===== config.mk =====
export PLATFORM = asap7
export DESIGN_NAME = seq_detector_prog
export DESIGN_NICKNAME = d
export VERILOG_FILES = /design/src/rtl/seq_detector_prog_pkg.sv /design/src/rtl/seq_match_cmp.sv /design/src/rtl/seq_detector_prog.sv
export SDC_FILE = /design/constraint.sdc
export NUM_CORES = 1
export LEC_CHECK = 0
export ABC_AREA = 1
export BUFFER_PORTS_ARGS = -buffer_cell BUFx2_ASAP7_75t_R
export CORE_MARGIN = 3
export CORE_UTILIZATION = 23
export CORNER = BC
export DETAILED_ROUTE_END_ITERATION = 12
export GPL_TIMING_DRIVEN = 0
export SYNTH_ARGS = -nofsm -noshare
export SYNTH_HDL_FRONTEND = slang
export SYNTH_SLANG_ARGS = --single-unit

===== constraint.sdc =====
# times in ps, capacitances in fF
create_clock -name clk -period 580 [get_ports clk]
set_input_delay 174 -clock clk [delete_from_list [all_inputs] [get_ports clk]]
set_output_delay 174 -clock clk [all_outputs]
set_load 2 [all_outputs]

===== src/rtl/seq_detector_prog_pkg.sv =====
// Shared definitions for the programmable serial-sequence detector.
// Holds the FSM state encodings used by seq_detector_prog.
package seq_detector_prog_pkg;

  typedef logic [1:0] state_t;

  localparam state_t ST_IDLE  = 2'd0;  // no legal pattern loaded
  localparam state_t ST_HUNT  = 2'd1;  // searching the stream
  localparam state_t ST_FOUND = 2'd2;  // match accepted on the previous edge

endpackage


===== src/rtl/seq_match_cmp.sv =====
// Masked pattern compare for seq_detector_prog. Purely combinational.
// Ports:
//   history  in   MAX_LEN  most recent bits, bit 0 = newest
//   pat      in   MAX_LEN  pattern, bit 0 = last bit expected
//   len      in   LEN_W    number of low bits that take part in the compare
//   hit      out  1        low len bits of history equal those of pat
module seq_match_cmp #(
  parameter int MAX_LEN = 8,
  parameter int LEN_W   = $clog2(MAX_LEN + 1)
) (
  input  logic [MAX_LEN-1:0] history,
  input  logic [MAX_LEN-1:0] pat,
  input  logic [LEN_W-1:0]   len,
  output logic               hit
);

  logic [MAX_LEN-1:0] mask;

  always_comb begin
    mask = '0;
    for (int unsigned i = 0; i < MAX_LEN; i++) begin
      mask[i] = (LEN_W'(i) < len);
    end
    hit = (((history ^ pat) & mask) == '0);
  end

endmodule


===== src/rtl/seq_detector_prog.sv =====
// Programmable Moore serial-sequence detector.
// The pattern, its length and the overlap mode are loaded at run time.
// Ports:
//   clk          in   1        clock, posedge
//   rst          in   1        synchronous active-high reset
//   en           in   1        x is a valid sample this cycle
//   x            in   1        serial data bit
//   cfg_load     in   1        load cfg_pat/cfg_len/cfg_overlap
//   cfg_pat      in   MAX_LEN  pattern, bit cfg_len-1 received first
//   cfg_len      in   LEN_W    pattern length, legal 1..MAX_LEN
//   cfg_overlap  in   1        1 = overlapping matches allowed
//   y            out  1        high while in FOUND
//   match_cnt    out  CNT_W    saturating match count since reset/load
//   armed        out  1        legal pattern loaded, detection active
module seq_detector_prog
  import seq_detector_prog_pkg::*;
#(
  parameter  int MAX_LEN = 8,
  parameter  int CNT_W   = 8,
  localparam int LEN_W   = $clog2(MAX_LEN + 1)
) (
  input  logic               clk,
  input  logic               rst,
  input  logic               en,
  input  logic               x,
  input  logic               cfg_load,
  input  logic [MAX_LEN-1:0] cfg_pat,
  input  logic [LEN_W-1:0]   cfg_len,
  input  logic               cfg_overlap,
  output logic               y,
  output logic [CNT_W-1:0]   match_cnt,
  output logic               armed
);

  state_t             state;
  logic [MAX_LEN-1:0] pat_q;
  logic [LEN_W-1:0]   len_q;
  logic               ovl_q;

  // The oldest history bit is only ever needed in the compare of the sample
  // that shifts it out, so the register holds MAX_LEN-1 bits and the
  // compare works on the post-shift view.
  logic [MAX_LEN-2:0] history;
  logic [MAX_LEN-1:0] hist_next;
  logic [LEN_W-1:0]   seen;
  logic [LEN_W-1:0]   seen_inc;
  logic               hit;
  logic               match;
  logic               len_legal;

  always_comb begin
    hist_next = {history, x};
    seen_inc  = (seen == LEN_W'(MAX_LEN)) ? seen : seen + LEN_W'(1);
    match     = (seen_inc >= len_q) && hit;
    len_legal = (cfg_len != '0) && (cfg_len <= LEN_W'(MAX_LEN));
  end

  seq_match_cmp #(
    .MAX_LEN (MAX_LEN),
    .LEN_W   (LEN_W)
  ) u_cmp (
    .history (hist_next),
    .pat     (pat_q),
    .len     (len_q),
    .hit     (hit)
  );

  always_ff @(posedge clk) begin
    if (rst) begin
      state     <= ST_IDLE;
      pat_q     <= '0;
      len_q     <= '0;
      ovl_q     <= 1'b0;
      history   <= '0;
      seen      <= '0;
      match_cnt <= '0;
    end else if (cfg_load) begin
      history   <= '0;
      seen      <= '0;
      match_cnt <= '0;
      if (len_legal) begin
        pat_q <= cfg_pat;
        len_q <= cfg_len;
        ovl_q <= cfg_overlap;
        state <= ST_HUNT;
      end else begin
        state <= ST_IDLE;
      end
    end else if (state != ST_IDLE) begin
      if (en) begin
        history <= hist_next[MAX_LEN-2:0];
        if (match) begin
          state <= ST_FOUND;
          seen  <= ovl_q ? seen_inc : '0;
          if (match_cnt != '1) match_cnt <= match_cnt + CNT_W'(1);
        end else begin
          state <= ST_HUNT;
          seen  <= seen_inc;
        end
      end else begin
        state <= ST_HUNT;
      end
    end
  end

  assign y     = (state == ST_FOUND);
  assign armed = (state != ST_IDLE);

endmodule


==> results_dict.tcl, run 1 <==
set metrics [dict create \
    outcome "finished clean" \
    syn_inst 236 \
    end_kind "output port" \
    switching_share_pct 31.1 \
    vias_per_cell 5.50 \
    wl_per_cell_um 1.67 \
    critPathBufInv 2 \
    setup_viol 0 \
    layout-drive-gt1-share_pct 35.9 \
    hp-class "flip-flop to flip-flop" \
    worstPathRequired_ps 406 \
    syn_area_per_cell_sq_um 0.131 \
    grt_usage_pct 2.43 \
    yosysUniqueCellTypes 25 \
    cp_max_fo 3 \
    finalSetupTns_ps 0 \
    antenna_left 0 \
    clock_power_share_pct 26.6 \
    ys.flop_type "DFFHQNx1" \
    final_area_sq_um 35.8 \
    cts-buffers-inserted 5 \
    clkSinkCount 34 \
    wl_m3_um 289 \
    post-route-period-util_pct 52.6 \
    cp-start-kind "flip-flop" \
    portBuffers 27 \
    synth_xor_area_share_pct 9.37 \
    grt_pass1_wl_um 947 \
    cp_slowest_cell "DFFHQNx1" \
    wl_m2_um 222 \
    vdd_drop_max_mv 1.13 \
    grt_max_degree 11 \
    arrival_ps 131 \
    drc 0 \
    setup_ws_ps 275 \
    slew_headroom_pct 82.0 \
    fillers 579 \
    synth_fa_ha_area_share_pct 0 \
    rsz0062_at_grt "no" \
    fin_worst_skew_ps 2.29 \
    async_reset_ff_share_pct 0 \
    clk_pin_slew_worst_paths_ps 15 \
    hpwl_um 489 \
    drv_slew 0 \
    pre_cts_slack_ps 239 \
    cp_slowest_stage_delay_ps 41 \
    finalNonFillerCells 352 \
    whs_ps 37.1 \
    synth_comb_area_leader "compound AO/OA/AOI/OAI gates" \
    gr-total-overflow 0 \
    dpl_cell_area_sq_um 35.2 \
    syn_to_final_growth_pct 16.3 \
    die_height_um 17.6 \
    total_power_mw 0.202 \
    crit_chain "AND2x2 > INVx1 > BUFx2" \
    drt-total-wl_um 588 \
    clk_latency_ps 41 \
    power_leakage_nw 21.3 \
    synth.top_cells.by_count "34 x DFFHQNx1, 26 x NOR2x1, 25 x INVx1, 24 x NAND2x1, 22 x AOI21x1" \
    p_per_area_nw_per_um2 5640 \
    pwr-share-comb_pct 25.8 \
    core_area_sq_um 127 \
    synth-compound-area-share_pct 26.0 \
    synthSimpleGateAreaFrac_pct 24.7 \
    cts_max_level 2 \
    dieArea_sq_um 309 \
    p_int_mw 0.139 \
    switchingPower_mw 0.0628 \
    finalCriticalPeriod_ps 305 \
    hold_viol 0 \
    ios 28 \
    cts_tree "done" \
    grt_pass1_vias 1942 \
    pwr-share-seq_pct 47.6 \
    synth_area_leaders "DFFHQNx1 32%, AOI21x1 8.3%, OAI21x1 8.0%" \
    maxCapViolations 0 \
    worstMarginPinSlew_ps 57.5 \
    fin_nets 288 \
    fp.dieW_um 17.6 \
    postCtsHoldBufs 0 \
    cts_setup_buffers 0 \
    place_congestion 0.519 \
    syn-num-nets 254 \
    cts_buffer_depth 2 \
    cts.repair.resized 0 \
    crit_family "flip-flops" \
    m4_length_um 48 \
    cts.root.buffer_cell "BUFx4" \
    final_util_pct 28.1 \
    fmax_ghz 3.28 \
    yosysMostFrequentCell "DFFHQNx1" \
    ys_ff_latch 34 \
    syn_area_sq_um 30.8 \
    rows 41 \
    routed-via-count 1937 \
    diodes 0 \
    synth.yosys.seq_area_share_pct 32.2 \
    yosysWarnings 1 \
    dpl.cell_count 345 \
    synth.largest_area_cell "DFFHQNx1" \
    drt_iter0_markers 33 \
    dr.pass1.iters 2 \
    critPathKind "flip-flop to output port" \
    initial_core_util_pct 24.2 \
    synth_top_cell_area_share_pct 32.2 \
]
-- flip-flops by register name, indices dropped and copies added, names as in the netlist --
register / count
ovl_q: 1
history: 7
pat_q: 8
state: 2
match_cnt: 8
seen: 4
len_q: 4
-- final cells by class --
class                           instances  area (sq um)  share of cell area, %
Inverter                               32          1.62                   4.52
Clock buffer                            7         0.656                   1.83
Multi-Input combinational cell        163          18.5                   51.6
Timing Repair Buffer                   27          1.97                   5.49
Buffer                                  7         0.773                   2.16
Tap cell                               82          2.39                   6.67
Sequential cell                        34          9.91                   27.7
-- logic make-up (layout without fill, tap and decap cells) --
group	after synthesis	after routing
simple gates	73	73
compound gates	72	72
buf+inv	39	73
flops	34	34
xor+xnor	18	18
-- per-layer routing --
layer / vias up / GRT usage (%) / part of all wire [%]
M3: 46 / 4.90 / 49
M2: 1036 / 4.61 / 38
M4: 27 / 1.25 / 8.2
M5: 0 / 1.14 / 4.6
M7: - / 0 / 0
M6: 0 / 0 / 0
M1: 828 / - / -
-- power by group through the flow --
| stage | Clock (mW) | Sequential, mW | Combinational (mW) |
|---|---|---|---|
| 2_1_floorplan | 0 | 0.0987 | 0.0449 |
| 3_3_place_gp | 0 | 0.0991 | 0.0524 |
| 3_5_place_dp | 0 | 0.0991 | 0.0528 |
| 4_1_cts | 0.0548 | 0.0962 | 0.0528 |
| 5_1_grt | 0.0577 | 0.0963 | 0.0549 |
| 6_report | 0.0537 | 0.0961 | 0.0522 |
-- cells in the final DEF, fill, tap and decap left out --
cell / Yosys / routed
OA211x2: 9 / 9
BUFx6f: 1 / 1
OAI22x1: 1 / 1
XNOR2x2: 4 / 4
NAND3x1: 9 / 9
DFFHQNx1: 34 / 34
INVx8: 1 / 1
OAI21x1: 21 / 21
XOR2x2: 14 / 14
AND3x1: 2 / 2
AOI21x1: 22 / 22
BUFx12f: 1 / 1
NOR2x2: 4 / 4
INVx4: 1 / 1
INVx1: 25 / 25
OA21x2: 10 / 10
NAND2x2: 2 / 2
INVx2: 5 / 5
NOR2x1: 26 / 26
AND2x2: 4 / 4
BUFx4: 0 / 5
AO21x1: 9 / 9
NAND3x2: 1 / 1
OR2x2: 1 / 1
NAND2x1: 24 / 24
BUFx2: 5 / 34
-- worst paths after layout --
kind                start            to  slack [ps]  cells after the start
min          match_cnt[7]  match_cnt[7]          37                      1
max reg2reg       seen[0]  match_cnt[3]         357                     10
min reg2reg  match_cnt[7]  match_cnt[7]          37                      1
max              state[1]         armed         275                      3
-- worst register-to-register path, delay by kind of cell, from the launching register on --
| kind | cells | stage delay (ps) |
|---|---|---|
| flip-flops | 1 | 54 |
| XOR/XNOR | 1 | 33 |
| AO/OA/AOI/OAI | 2 | 21 |
| buffers and inverters | 1 | 19 |
| AND/OR/NAND/NOR | 6 | 86 |
(Power assumes the default switching activity.)
==> run 2, diff against run 1 <==
--- a/config.mk
+++ b/config.mk
@@ -5,7 +5,7 @@
 export SDC_FILE = /design/constraint.sdc
 export NUM_CORES = 1
 export LEC_CHECK = 0
-export ABC_AREA = 1
+export ABC_AREA = 0
 export BUFFER_PORTS_ARGS = -buffer_cell BUFx2_ASAP7_75t_R
 export CORE_MARGIN = 3
 export CORE_UTILIZATION = 23
==> constraint.sdc (replaced) <==
# times in ps, capacitances in fF
create_clock -name clk -period 278 [get_ports clk]
set_input_delay 83.4 -clock clk [delete_from_list [all_inputs] [get_ports clk]]
set_output_delay 83.4 -clock clk [all_outputs]
set_load 2 [all_outputs]
==> run 2 against run 1 <==
Largest power group unchanged. Clock skew about the same. Critical endpoint unchanged. Design area down 5.6%. Register-to-register slack worse by 300 ps. Synthesized cell count down 7.6%. Global-route usage up 0.068 points. Flip-flop and latch count unchanged. First-iteration DRC count up 85%. Die area down 4.5%.
==> results_dict.tcl, run 2 <==
set metrics [dict create \
    most-common-layout-cells "36 x BUFx2, 34 x DFFHQNx1, 26 x INVx1, 24 x OA211x2, 19 x NAND2x1" \
    slew_headroom_pct 85.3 \
    r2r-end "state[1]" \
    postCtsHoldBufs 0 \
    clk_latency_ps 41 \
    top_regs "match_cnt x8, pat_q x8, history x7" \
    cts-buffers-inserted 5 \
    rsz0062_at_grt "no" \
    arrival_ps 145 \
    clkSinkCount 34 \
    final_area_sq_um 33.8 \
    end_kind "output port" \
    dieArea_sq_um 295 \
    cts_buffer_depth 2 \
    clk_pin_slew_worst_paths_ps 16 \
    ys.flop_type "DFFHQNx1" \
    place_congestion 0.528 \
    power_leakage_nw 21.7 \
    async_reset_ff_share_pct 0 \
    syn-num-nets 236 \
    syn_to_final_growth_pct 17.7 \
    portBuffers 25 \
    hpwl_um 493 \
    vdd_drop_max_mv 3.17 \
    diodes 0 \
    wl_per_cell_um 1.89 \
    grt_pass1_vias 1881 \
    r2r_cells 7 \
    cp_max_fo 10 \
    dpl_cell_area_sq_um 32.9 \
    cts_tree "done" \
    cts.repair.resized 0 \
    crit_path_start "state[0]" \
    antenna_left 0 \
    die_height_um 17.2 \
    syn_inst 218 \
    cp-start-kind "flip-flop" \
    drt_iter0_markers 61 \
    synth.top_cells.by_count "34 x DFFHQNx1, 26 x INVx1, 24 x OA211x2, 19 x NAND2x1, 16 x AO21x1" \
    synth_top_cell_area_share_pct 34.5 \
    ys_ff_latch 34 \
    synth.largest_area_cell "DFFHQNx1" \
    dr.pass1.iters 4 \
    p_per_area_nw_per_um2 12700 \
    worstMarginPinSlew_ps 47.1 \
    cp-endpoint "armed" \
    worstPathRequired_ps 195 \
    min_from "match_cnt[7]" \
    maxCapViolations 0 \
    core_area_sq_um 120 \
    routed-via-count 2088 \
    drc 0 \
    hold_viol 0 \
    r2r_slack_ps 59 \
    initial_core_util_pct 23.9 \
    finalCriticalPeriod_ps 229 \
    yosysUniqueCellTypes 39 \
    grt_max_degree 11 \
    cts.root.buffer_cell "BUFx4" \
    vias_per_cell 6.31 \
    fp.dieW_um 17.2 \
    syn_area_sq_um 28.7 \
    synth_area_leaders "DFFHQNx1 35%, OA211x2 9.7%, NAND2x1 5.8%" \
    fin_nets 268 \
    cts_setup_buffers 0 \
    layout_commonest_cell "BUFx2" \
    drv_slew 0 \
    drt-total-wl_um 624 \
    post-route-period-util_pct 82.3 \
    grt_pass1_wl_um 962 \
    fin_worst_skew_ps 2.28 \
    critPathKind "flip-flop to output port" \
    reg2reg_from "len_q[1]" \
    hp-class "flip-flop to flip-flop" \
    rows 40 \
    yosysMostFrequentCell "DFFHQNx1" \
    syn_area_per_cell_sq_um 0.132 \
    fillers 532 \
    grt_usage_pct 2.50 \
    fmax_ghz 4.37 \
    setup_viol 0 \
    finalSetupTns_ps 0 \
    yosysWarnings 1 \
    gr-total-overflow 0 \
    outcome "finished clean" \
    layout-drive-gt1-share_pct 45.8 \
    cts_max_level 2 \
    synth.yosys.seq_area_share_pct 34.5 \
    ios 28 \
]
## run 2: changes by cell type in the layout (fill, tap and decap cells not counted), sizes merged, moves of 9 or more
cell / delta
OA211: +15
OAI21: -17
NAND3: -9
NOR2: -26
OR3: +9
AOI21: -20
## run 2: layer usage
metal	vias to the layer above	GRT usage (%)	wire length (um)
M3	104	4.36	275
M1	833	-	-
M2	1137	5.79	274
M6	0	0	0
M5	0	0.493	5
M7	-	0	0
M4	14	1.59	70
## run 2: worst min path at each step
stage | cells past startpoint | end
CTS | 2 | match_cnt[7]
detailed placement | 2 | match_cnt[7]
finish | 2 | match_cnt[7]
global route | 2 | match_cnt[7]
floorplan | 2 | match_cnt[6]
global placement | 2 | match_cnt[7]
## run 2: power breakdown
| group | total (mW) | leakage, nW | internal [mW] | switching (mW) |
|---|---|---|---|---|
| sequential | 0.201 | 5.57 | 0.194 | 0.00730 |
| clock | 0.144 | 0.739 | 0.0804 | 0.0639 |
| combinational | 0.0850 | 15.4 | 0.0432 | 0.0418 |
## run 2: final cells by class
type                            instances  area [sq um]  share of cell area, %
Sequential cell                        34          9.91                   29.3
Tap cell                               80          2.33                   6.90
Timing Repair Buffer                   25          1.82                   5.39
Buffer                                 14          1.31                   3.88
Multi-Input combinational cell        143          16.3                   48.2
Inverter                               27          1.20                   3.54
Clock buffer                            8         0.933                   2.76
## run 2: worst max-delay path, cell delays in order (launching register included)
cell	delay, ps
DFFHQNx1	41
NAND2x1	15
BUFx2	27
BUFx2	21
## run 2: kinds of logic (layout without fill, tap and decap cells)
kind of cell,after synthesis,after routing,share of synthesized area [%]
compound gates,68,68,29.2
simple gates,64,64,21.4
buf+inv,41,74,8.73
flops,34,34,34.5
xor+xnor,11,11,6.19
## run 2: through the flow
step / std cells / setup slack, ps / hold WS (ps) / power [mW] / utilization (%)
floorplan: 218 / 43.5 / 47.8 / 0.278 / -
global placement: 323 / 19.9 / 49.6 / 0.292 / 27.4
detailed placement: 323 / 20.3 / 50.2 / 0.293 / 27.4
CTS: 331 / 48.6 / 50.6 / 0.433 / 28.1
global route: 331 / 43.6 / 52.1 / 0.442 / 28.1
finish: 331 / 49.3 / 50.4 / 0.430 / 28.1
